**src/rtl/pipe_stage_reg_pkg.sv**
```systemverilog
`default_nettype none
// ============================================================================
// Module   : pipe_pkg
// Brief    : Control/data bundle types shared by the CPU pipeline stage regs.
// Revision : 1.0
// ============================================================================
package pipe_pkg;

  typedef struct packed {
    logic       RegDst;
    logic       ALUSrc;
    logic       MemtoReg;
    logic       RegWrite;
    logic       MemWrite;
    logic       MemRead;
    logic       Branch;
    logic       Jump;
    logic       ExtOp;
    logic [1:0] ALUOp;
  } ctrl_t;

  // Natural width of the decoded control bundle; stage instances may pad it.
  localparam int CTRL_BUNDLE_W = $bits(ctrl_t);

  localparam ctrl_t CTRL_NOP = '0;

  typedef struct packed {
    logic [31:0] pc;
    logic [31:0] instr;
  } if_id_t;

  typedef struct packed {
    logic [31:0] rs_val;
    logic [31:0] rt_val;
  } id_ex_t;

  typedef struct packed {
    logic [31:0] alu_result;
    logic [31:0] store_val;
  } ex_mem_t;

  typedef struct packed {
    logic [31:0] mem_data;
    logic [31:0] alu_result;
  } mem_wb_t;

endpackage
`default_nettype wire

```
**src/rtl/pipe_stage_reg_if.sv**
```systemverilog
`default_nettype none
// ============================================================================
// Module   : pipe_stage_reg_if
// Brief    : valid/ready handshake bundle carrying data and control words.
// Revision : 1.0
// ============================================================================
interface pipe_stage_reg_if #(
  parameter int DATA_W = 64,
  parameter int CTRL_W = 16
);
  logic              valid;
  logic              ready;
  logic [DATA_W-1:0] data;
  logic [CTRL_W-1:0] ctrl;

  modport master (output valid, output data, output ctrl, input  ready);
  modport slave  (input  valid, input  data, input  ctrl, output ready);
endinterface
`default_nettype wire

```
**src/rtl/pipe_skid_buf.sv**
```systemverilog
`default_nettype none
// ============================================================================
// Module   : pipe_skid_buf
// Brief    : Second (skid) entry of a pipeline stage, with its valid flag.
// Revision : 1.0
// ============================================================================
module pipe_skid_buf #(
  parameter int DATA_W = 64,
  parameter int CTRL_W = 16
) (
  input  logic              clk_i,
  input  logic              rst_n_i,
  input  logic              load_i,
  input  logic              drain_i,
  input  logic              flush_i,
  input  logic [DATA_W-1:0] data_i,
  input  logic [CTRL_W-1:0] ctrl_i,
  output logic              valid_o,
  output logic [DATA_W-1:0] data_o,
  output logic [CTRL_W-1:0] ctrl_o
);

  logic              valid_q, valid_d;
  logic [DATA_W-1:0] data_q,  data_d;
  logic [CTRL_W-1:0] ctrl_q,  ctrl_d;

  always_comb begin
    valid_d = valid_q;
    data_d  = data_q;
    ctrl_d  = ctrl_q;
    if (flush_i) begin
      valid_d = 1'b0;
      ctrl_d  = '0;
    end else if (load_i) begin
      valid_d = 1'b1;
      data_d  = data_i;
      ctrl_d  = ctrl_i;
    end else if (drain_i) begin
      valid_d = 1'b0;
    end
  end

  always_ff @(posedge clk_i or negedge rst_n_i) begin
    if (!rst_n_i) begin
      valid_q <= 1'b0;
      data_q  <= '0;
      ctrl_q  <= '0;
    end else begin
      valid_q <= valid_d;
      data_q  <= data_d;
      ctrl_q  <= ctrl_d;
    end
  end

  assign valid_o = valid_q;
  assign data_o  = data_q;
  assign ctrl_o  = ctrl_q;

endmodule
`default_nettype wire

```
**src/rtl/pipe_stage_reg.sv**
```systemverilog
`default_nettype none
// ============================================================================
// Module   : pipe_stage_reg
// Brief    : Parametrised pipeline stage register with handshake, stall, flush
//            and optional skid entry. Define PIPE_STAGE_PERF_EN to add the
//            saturating stall/bubble performance counters.
// Revision : 1.0
// ============================================================================
module pipe_stage_reg
  import pipe_pkg::*;
#(
  parameter int DATA_W = 64,
  parameter int CTRL_W = 16,
  parameter int SKID   = 0,
  parameter int CNT_W  = 16
) (
  input  logic             clk_i,
  input  logic             rst_n_i,
  pipe_stage_reg_if.slave  up_if,
  pipe_stage_reg_if.master dn_if,
  input  logic             stall_i,
  input  logic             flush_i,
  output logic [CNT_W-1:0] stall_cnt_o,
  output logic [CNT_W-1:0] bubble_cnt_o
);

  localparam logic [CTRL_W-1:0] c_ctrl_bubble = CTRL_W'(CTRL_NOP);

  logic              w_go;
  logic              w_out_fire;
  logic              w_in_fire;
  logic              w_ready;
  logic              w_skid_valid;
  logic              w_skid_load;
  logic              w_skid_drain;
  logic [DATA_W-1:0] w_skid_data;
  logic [CTRL_W-1:0] w_skid_ctrl;

  logic              valid_q, valid_d;
  logic [DATA_W-1:0] data_q,  data_d;
  logic [CTRL_W-1:0] ctrl_q,  ctrl_d;

  assign w_go         = dn_if.ready & ~stall_i;
  assign w_out_fire   = valid_q & w_go;
  assign w_in_fire    = up_if.valid & w_ready;
  assign w_skid_load  = w_in_fire & valid_q & ~w_out_fire;
  assign w_skid_drain = w_out_fire & w_skid_valid;

  // The skid entry is older than any incoming one, so it refills main first.
  always_comb begin
    valid_d = valid_q;
    data_d  = data_q;
    ctrl_d  = ctrl_q;
    if (flush_i) begin
      valid_d = 1'b0;
      ctrl_d  = c_ctrl_bubble;
    end else if (w_out_fire || !valid_q) begin
      if (w_skid_valid) begin
        valid_d = 1'b1;
        data_d  = w_skid_data;
        ctrl_d  = w_skid_ctrl;
      end else if (w_in_fire) begin
        valid_d = 1'b1;
        data_d  = up_if.data;
        ctrl_d  = up_if.ctrl;
      end else begin
        valid_d = 1'b0;
      end
    end
  end

  always_ff @(posedge clk_i or negedge rst_n_i) begin
    if (!rst_n_i) begin
      valid_q <= 1'b0;
      data_q  <= '0;
      ctrl_q  <= '0;
    end else begin
      valid_q <= valid_d;
      data_q  <= data_d;
      ctrl_q  <= ctrl_d;
    end
  end

  generate
    if (SKID != 0) begin : g_skid
      pipe_skid_buf #(
        .DATA_W (DATA_W),
        .CTRL_W (CTRL_W)
      ) u_skid (
        .clk_i   (clk_i),
        .rst_n_i (rst_n_i),
        .load_i  (w_skid_load),
        .drain_i (w_skid_drain),
        .flush_i (flush_i),
        .data_i  (up_if.data),
        .ctrl_i  (up_if.ctrl),
        .valid_o (w_skid_valid),
        .data_o  (w_skid_data),
        .ctrl_o  (w_skid_ctrl)
      );
      assign w_ready = ~w_skid_valid;
    end else begin : g_no_skid
      assign w_skid_valid = 1'b0;
      assign w_skid_data  = '0;
      assign w_skid_ctrl  = '0;
      assign w_ready      = ~valid_q | w_go;
    end
  endgenerate

  assign up_if.ready = w_ready;
  assign dn_if.valid = valid_q;
  assign dn_if.data  = data_q;
  // Bubbles never carry control bits, so no stray RegWrite/MemWrite leaks out.
  assign dn_if.ctrl  = valid_q ? ctrl_q : c_ctrl_bubble;

`ifdef PIPE_STAGE_PERF_EN
  logic [CNT_W-1:0] stall_cnt_q,  stall_cnt_d;
  logic [CNT_W-1:0] bubble_cnt_q, bubble_cnt_d;

  always_comb begin
    stall_cnt_d  = stall_cnt_q;
    bubble_cnt_d = bubble_cnt_q;
    if (valid_q && !w_go && (stall_cnt_q != '1)) begin
      stall_cnt_d = stall_cnt_q + 1'b1;
    end
    if (!valid_q && (bubble_cnt_q != '1)) begin
      bubble_cnt_d = bubble_cnt_q + 1'b1;
    end
  end

  always_ff @(posedge clk_i or negedge rst_n_i) begin
    if (!rst_n_i) begin
      stall_cnt_q  <= '0;
      bubble_cnt_q <= '0;
    end else begin
      stall_cnt_q  <= stall_cnt_d;
      bubble_cnt_q <= bubble_cnt_d;
    end
  end

  assign stall_cnt_o  = stall_cnt_q;
  assign bubble_cnt_o = bubble_cnt_q;
`else
  assign stall_cnt_o  = '0;
  assign bubble_cnt_o = '0;
`endif

endmodule
`default_nettype wire

```
**src/flat_wrapper.sv**
```systemverilog
// flat-port wrapper written by rule: the top's interface ports become plain ports
module pipe_stage_reg_flat import pipe_pkg::*;
#(
  parameter int DATA_W = 64,
  parameter int CTRL_W = 16,
  parameter int SKID   = 0,
  parameter int CNT_W  = 16
)
  (clk_i, rst_n_i, stall_i, flush_i, stall_cnt_o, bubble_cnt_o, up_if_valid, up_if_data, up_if_ctrl, up_if_ready, dn_if_valid, dn_if_data, dn_if_ctrl, dn_if_ready);
  pipe_stage_reg_if #(.DATA_W(DATA_W), .CTRL_W(CTRL_W)) up_if_i ();
  pipe_stage_reg_if #(.DATA_W(DATA_W), .CTRL_W(CTRL_W)) dn_if_i ();
  input  logic clk_i;
  input  logic rst_n_i;
  input  logic stall_i;
  input  logic flush_i;
  output logic [CNT_W-1:0] stall_cnt_o;
  output logic [CNT_W-1:0] bubble_cnt_o;
  input wire logic [$bits(up_if_i.valid)-1:0] up_if_valid;
  input wire logic [$bits(up_if_i.data)-1:0] up_if_data;
  input wire logic [$bits(up_if_i.ctrl)-1:0] up_if_ctrl;
  output wire logic [$bits(up_if_i.ready)-1:0] up_if_ready;
  output wire logic [$bits(dn_if_i.valid)-1:0] dn_if_valid;
  output wire logic [$bits(dn_if_i.data)-1:0] dn_if_data;
  output wire logic [$bits(dn_if_i.ctrl)-1:0] dn_if_ctrl;
  input wire logic [$bits(dn_if_i.ready)-1:0] dn_if_ready;
  assign up_if_i.valid = up_if_valid;
  assign up_if_i.data = up_if_data;
  assign up_if_i.ctrl = up_if_ctrl;
  assign up_if_ready = up_if_i.ready;
  assign dn_if_valid = dn_if_i.valid;
  assign dn_if_data = dn_if_i.data;
  assign dn_if_ctrl = dn_if_i.ctrl;
  assign dn_if_i.ready = dn_if_ready;
  pipe_stage_reg #(.DATA_W(DATA_W), .CTRL_W(CTRL_W), .SKID(SKID), .CNT_W(CNT_W)) u_core (.clk_i(clk_i), .rst_n_i(rst_n_i), .up_if(up_if_i), .dn_if(dn_if_i), .stall_i(stall_i), .flush_i(flush_i), .stall_cnt_o(stall_cnt_o), .bubble_cnt_o(bubble_cnt_o));
endmodule
```
**config.mk**
```make
export PLATFORM = ihp-sg13g2
export DESIGN_NAME = pipe_stage_reg_flat
export DESIGN_NICKNAME = d
export VERILOG_FILES = /design/src/rtl/pipe_stage_reg_pkg.sv /design/src/rtl/pipe_stage_reg_if.sv /design/src/rtl/pipe_skid_buf.sv /design/src/rtl/pipe_stage_reg.sv /design/src/flat_wrapper.sv
export SDC_FILE = /design/constraint.sdc
export NUM_CORES = 1
export LEC_CHECK = 0
export BUFFER_PORTS_ARGS = -buffer_cell sg13g2_buf_2
export CAP_MARGIN = 20
export CORE_MARGIN = 25
export CORE_UTILIZATION = 42
export DETAILED_ROUTE_END_ITERATION = 7
export PLACE_DENSITY = 0.87
export RECOVER_POWER = 50
export SYNTH_ARGS = -nofsm -noshare
export SYNTH_HDL_FRONTEND = slang
export SYNTH_SLANG_ARGS = --single-unit
```
**constraint.sdc**
```tcl
create_clock -name clk_i -period 0.89 [get_ports clk_i]
set_input_delay 0.178 -clock clk_i [delete_from_list [all_inputs] [get_ports clk_i]]
set_output_delay 0.178 -clock clk_i [all_outputs]
set_load 0.05 [all_outputs]
```
==> impl_metrics.prom <==
# TYPE chip_impl_metric gauge
chip_impl_metric{name="routedWlPerCell",unit="µm"} 34.1
chip_impl_info{name="cts_root_buffer",value="sg13g2_buf_4"} 1
chip_impl_metric{name="postPlaceCellArea",unit="µm²"} 8120
chip_impl_metric{name="tritoncts.num_buffers",unit=""} 17
chip_impl_metric{name="grt_usage",unit="%"} 7.27
chip_impl_metric{name="syn_area_per_cell",unit="µm²"} 24.0
chip_impl_info{name="yosysTopAreaCell",value="sg13g2_dfrbpq_1"} 1
chip_impl_metric{name="synth_seq_area_share",unit="%"} 61.8
chip_impl_metric{name="cts_max_level",unit=""} 4
chip_impl_metric{name="initial_utilization",unit="%"} 43.2
chip_impl_metric{name="via_count_of_the_first_global_routing_pass",unit=""} 2966
chip_impl_metric{name="netlist_area",unit="µm²"} 6420
chip_impl_metric{name="tritoncts_num_sinks",unit=""} 81
chip_impl_metric{name="drv_fanout",unit=""} 1
chip_impl_metric{name="report.final.setup_viol",unit=""} 82
chip_impl_metric{name="synth_xor_area_share",unit="%"} 0
chip_impl_metric{name="routed_via_density",unit=""} 5.29
chip_impl_metric{name="cts_hold_buffers",unit=""} 0
chip_impl_metric{name="timing.critical_path.required",unit="ns"} 0.71
chip_impl_metric{name="synthesis.yosys.warnings",unit=""} 1
chip_impl_metric{name="antenna_found_initial",unit=""} 0
chip_impl_metric{name="synth_mux_area_share",unit="%"} 18.1
chip_impl_metric{name="tap_cell_instance_count",unit=""} 0
chip_impl_metric{name="global_route_wire_length_before_repair",unit="µm"} 23800
chip_impl_metric{name="cp.arrival",unit="ns"} 0.88
chip_impl_metric{name="fin_util",unit="%"} 65.2
chip_impl_metric{name="clkLatencyLatePin",unit="ns"} 0.33
chip_impl_metric{name="area.growth.synth_to_final",unit="%"} 51.1
chip_impl_metric{name="synthDominantCellAreaShare",unit="%"} 61.8
chip_impl_metric{name="route.antenna.remaining_nets",unit=""} 0
chip_impl_metric{name="synth.ff_latch_count",unit=""} 81
chip_impl_metric{name="worstMarginPinSlew",unit="ns"} 0.221
chip_impl_metric{name="clock_transition_at_the_registers_of_the_reported_paths",unit="ns"} 0.03
chip_impl_metric{name="placement.setup.worst_slack",unit="ns"} -0.199
chip_impl_metric{name="initialDrtViolationCount",unit=""} 162
chip_impl_info{name="clock_tree_from_tritoncts",value="done"} 1
chip_impl_info{name="worstHoldPathType",value="primary input to register"} 1
chip_impl_metric{name="max-clock-path-buffers",unit=""} 2
chip_impl_metric{name="finalMaxSlewViolations",unit=""} 0
chip_impl_metric{name="remaining_drc_errors",unit=""} 0
chip_impl_metric{name="largest_net_degree_at_the_start_of_global_routing",unit=""} 17
chip_impl_metric{name="critical_path.max_fanout",unit=""} 8
chip_impl_metric{name="drive_gt1_share",unit="%"} 45.5
chip_impl_metric{name="max_clock_freq",unit="MHz"} 949
chip_impl_metric{name="static-leakage-power",unit="nW"} 429
chip_impl_metric{name="yosys.area_share.simple",unit="%"} 5.97
chip_impl_metric{name="synth_compound_area_share",unit="%"} 2.83
chip_impl_metric{name="synthCells",unit=""} 267
chip_impl_info{name="grt_setup_unrepaired",value="true"} 1
chip_impl_metric{name="ys_types",unit=""} 18
chip_impl_metric{name="top_level_ports",unit=""} 200
chip_impl_info{name="timing_worst_setup_path_type",value="register to output pin"} 1
chip_impl_info{name="synth_comb_area_leader",value="multiplexers"} 1
chip_impl_metric{name="die_y",unit="µm"} 174
chip_impl_info{name="ys_top_cells_by_area",value="sg13g2_dfrbpq_1, sg13g2_mux2_1, sg13g2_buf_16, sg13g2_buf_1, sg13g2_nand4_1"} 1
chip_impl_metric{name="final_design_area_no_fill",unit="µm²"} 9690
chip_impl_metric{name="share_of_the_clock_period_used_by_the_worst_path_after_layout",unit="%"} 118
chip_impl_metric{name="routed_wirelength",unit="µm"} 17100
chip_impl_metric{name="finalHoldViolations",unit=""} 0
chip_impl_metric{name="finalHoldWorstSlack",unit="ns"} 0.0242
chip_impl_info{name="violations",value="max-fanout violations, negative setup slack"} 1
chip_impl_metric{name="chipWidth",unit="µm"} 174
chip_impl_metric{name="power_density",unit="nW/µm²"} 1130
chip_impl_metric{name="rows",unit=""} 32
chip_impl_metric{name="first_pass_iters",unit=""} 4
chip_impl_metric{name="n_antenna_cell",unit=""} 0
chip_impl_info{name="run_status",value="finished with violations"} 1
chip_impl_metric{name="finalWeightedCongestion",unit=""} 0.581
chip_impl_metric{name="core_region_area",unit="µm²"} 14900
chip_impl_metric{name="max-vdd-ir-drop",unit="µV"} 36100
chip_impl_metric{name="p_total",unit="mW"} 11.0
chip_impl_metric{name="fin_worst_skew",unit="ns"} 0.00183
chip_impl_info{name="setup.worst_path.start_class",value="register"} 1
chip_impl_metric{name="globalRoute.totalOverflow",unit=""} 0
chip_impl_metric{name="post-route-min-period",unit="ns"} 1.05
chip_impl_metric{name="detailroute.via_count",unit=""} 2651
chip_impl_metric{name="die-area",unit="µm²"} 30100
chip_impl_metric{name="worst_slew_margin_rel",unit="%"} 91.2
chip_impl_info{name="worst_setup_path_end_kind",value="output pin"} 1
chip_impl_metric{name="maxCapViolations",unit=""} 0
chip_impl_metric{name="finalNetCount",unit=""} 574
chip_impl_metric{name="finalWorstSetupSlack",unit="ns"} -0.164
chip_impl_metric{name="dp_hpwl",unit="µm"} 13300
chip_impl_metric{name="io_buffers",unit=""} 167
## area by class of cell
| class | count | area [µm²] |
|---|---|---|
| clock inverters | 15 | 81.6 |
| tie cells | 32 | 232 |
| repair buffers | 218 | 3170 |
| inverters | 18 | 98.0 |
| fillers | 672 | 5170 |
| flip-flops and latches | 81 | 3970 |
| multi-input cells | 120 | 1750 |
| clock buffers | 17 | 392 |
## timing repair
item / 4_1_cts / 5_1_grt
setup buffers: 5 / 3
pin swaps: 1 / 17
gates resized for setup: 51 / 92
endpoints found under the setup margin: 40 / 156
## sequential cells by signal (all words and copies together) (netlist names)
register            flops
u_core.dn_if.valid      1
u_core.dn_if.data      64
u_core.ctrl_q          16
## cells in the final DEF (no fill, tap or decap), types with 6 or more instances in the layout
| cell | netlist | routed |
|---|---|---|
| sg13g2_and2_2 | 0 | 10 |
| sg13g2_inv_1 | 18 | 33 |
| sg13g2_buf_2 | 4 | 96 |
| sg13g2_mux2_1 | 64 | 64 |
| sg13g2_and2_1 | 16 | 6 |
| sg13g2_o21ai_1 | 16 | 16 |
| sg13g2_buf_8 | 2 | 63 |
| sg13g2_buf_16 | 6 | 9 |
| sg13g2_buf_4 | 1 | 43 |
| sg13g2_dfrbpq_1 | 81 | 79 |
| sg13g2_nand4_1 | 16 | 16 |
| sg13g2_buf_1 | 34 | 24 |
| sg13g2_tielo | 1 | 32 |
## kinds of logic after synthesis
kind of cell | count (synthesis)
multiplexers | 64
flip-flops | 81
AND/OR/NAND/NOR | 37
buffers and inverters | 65
other | 1
AO/OA/AOI/OAI | 19
## metrics by stage
stage / std cells / TNS (ns)
after floorplan: 298 / 0
after global routing: 501 / -11.00
after CTS: 498 / -3.14
after global placement: 461 / -6.51
final: 501 / -6.94
after detailed placement: 461 / -7.48
## worst max-delay path, cell delays in order, from the launching register on
cell and delay, ns:
sg13g2_dfrbpq_2 0.20, sg13g2_buf_8 0.09, sg13g2_buf_16 0.07, sg13g2_and2_1 0.10
sg13g2_buf_8 0.09
## synthesized netlist by cell type, drive strengths merged
master	count
and2	16
inv	18
dfrbpq	81
buf	47
tielo	1
a21o	1
mux2	64
nand2	1
nand2b	3
a21oi	2
o21ai	16
nand3b	1
nand4	16
## worst paths after layout
path                                           startpoint                                 to  slack, ns  cells after the start
max                        u_core.dn_if.valid$_DFFE_PN0P_                     dn_if_ctrl[12]      -0.16                      4
min                                        up_if_ctrl[14]      u_core.ctrl_q[14]$_DFFE_PN0P_       0.02                      3
max reg2reg                u_core.dn_if.valid$_DFFE_PN0P_  u_core.dn_if.data[52]$_DFFE_PN0P_      -0.09                      6
min reg2reg                  u_core.ctrl_q[0]$_DFFE_PN0P_       u_core.ctrl_q[0]$_DFFE_PN0P_       0.30                      2
max in group asynchronous                         rst_n_i  u_core.dn_if.data[50]$_DFFE_PN0P_       0.20                      3
min in group asynchronous                         rst_n_i  u_core.dn_if.data[15]$_DFFE_PN0P_       0.29                      2
## metal layers
layer / up-vias / share of wire (%) / wire length [µm] / GRT usage [%]
Metal2: 1269 / 55 / 9320 / 17.5
Metal3: 14 / 45 / 7700 / 12.1
Metal1: 1368 / - / - / -
Metal5: - / 0 / 0 / 0
Metal4: 0 / 0.25 / 43 / 0
## power by group
group          switching, mW  total, mW  internal [mW]
clock network          0.987       2.39           1.40
logic                   1.51       2.74           1.23
registers              0.245       5.83           5.58
(Power assumes the default switching activity.)
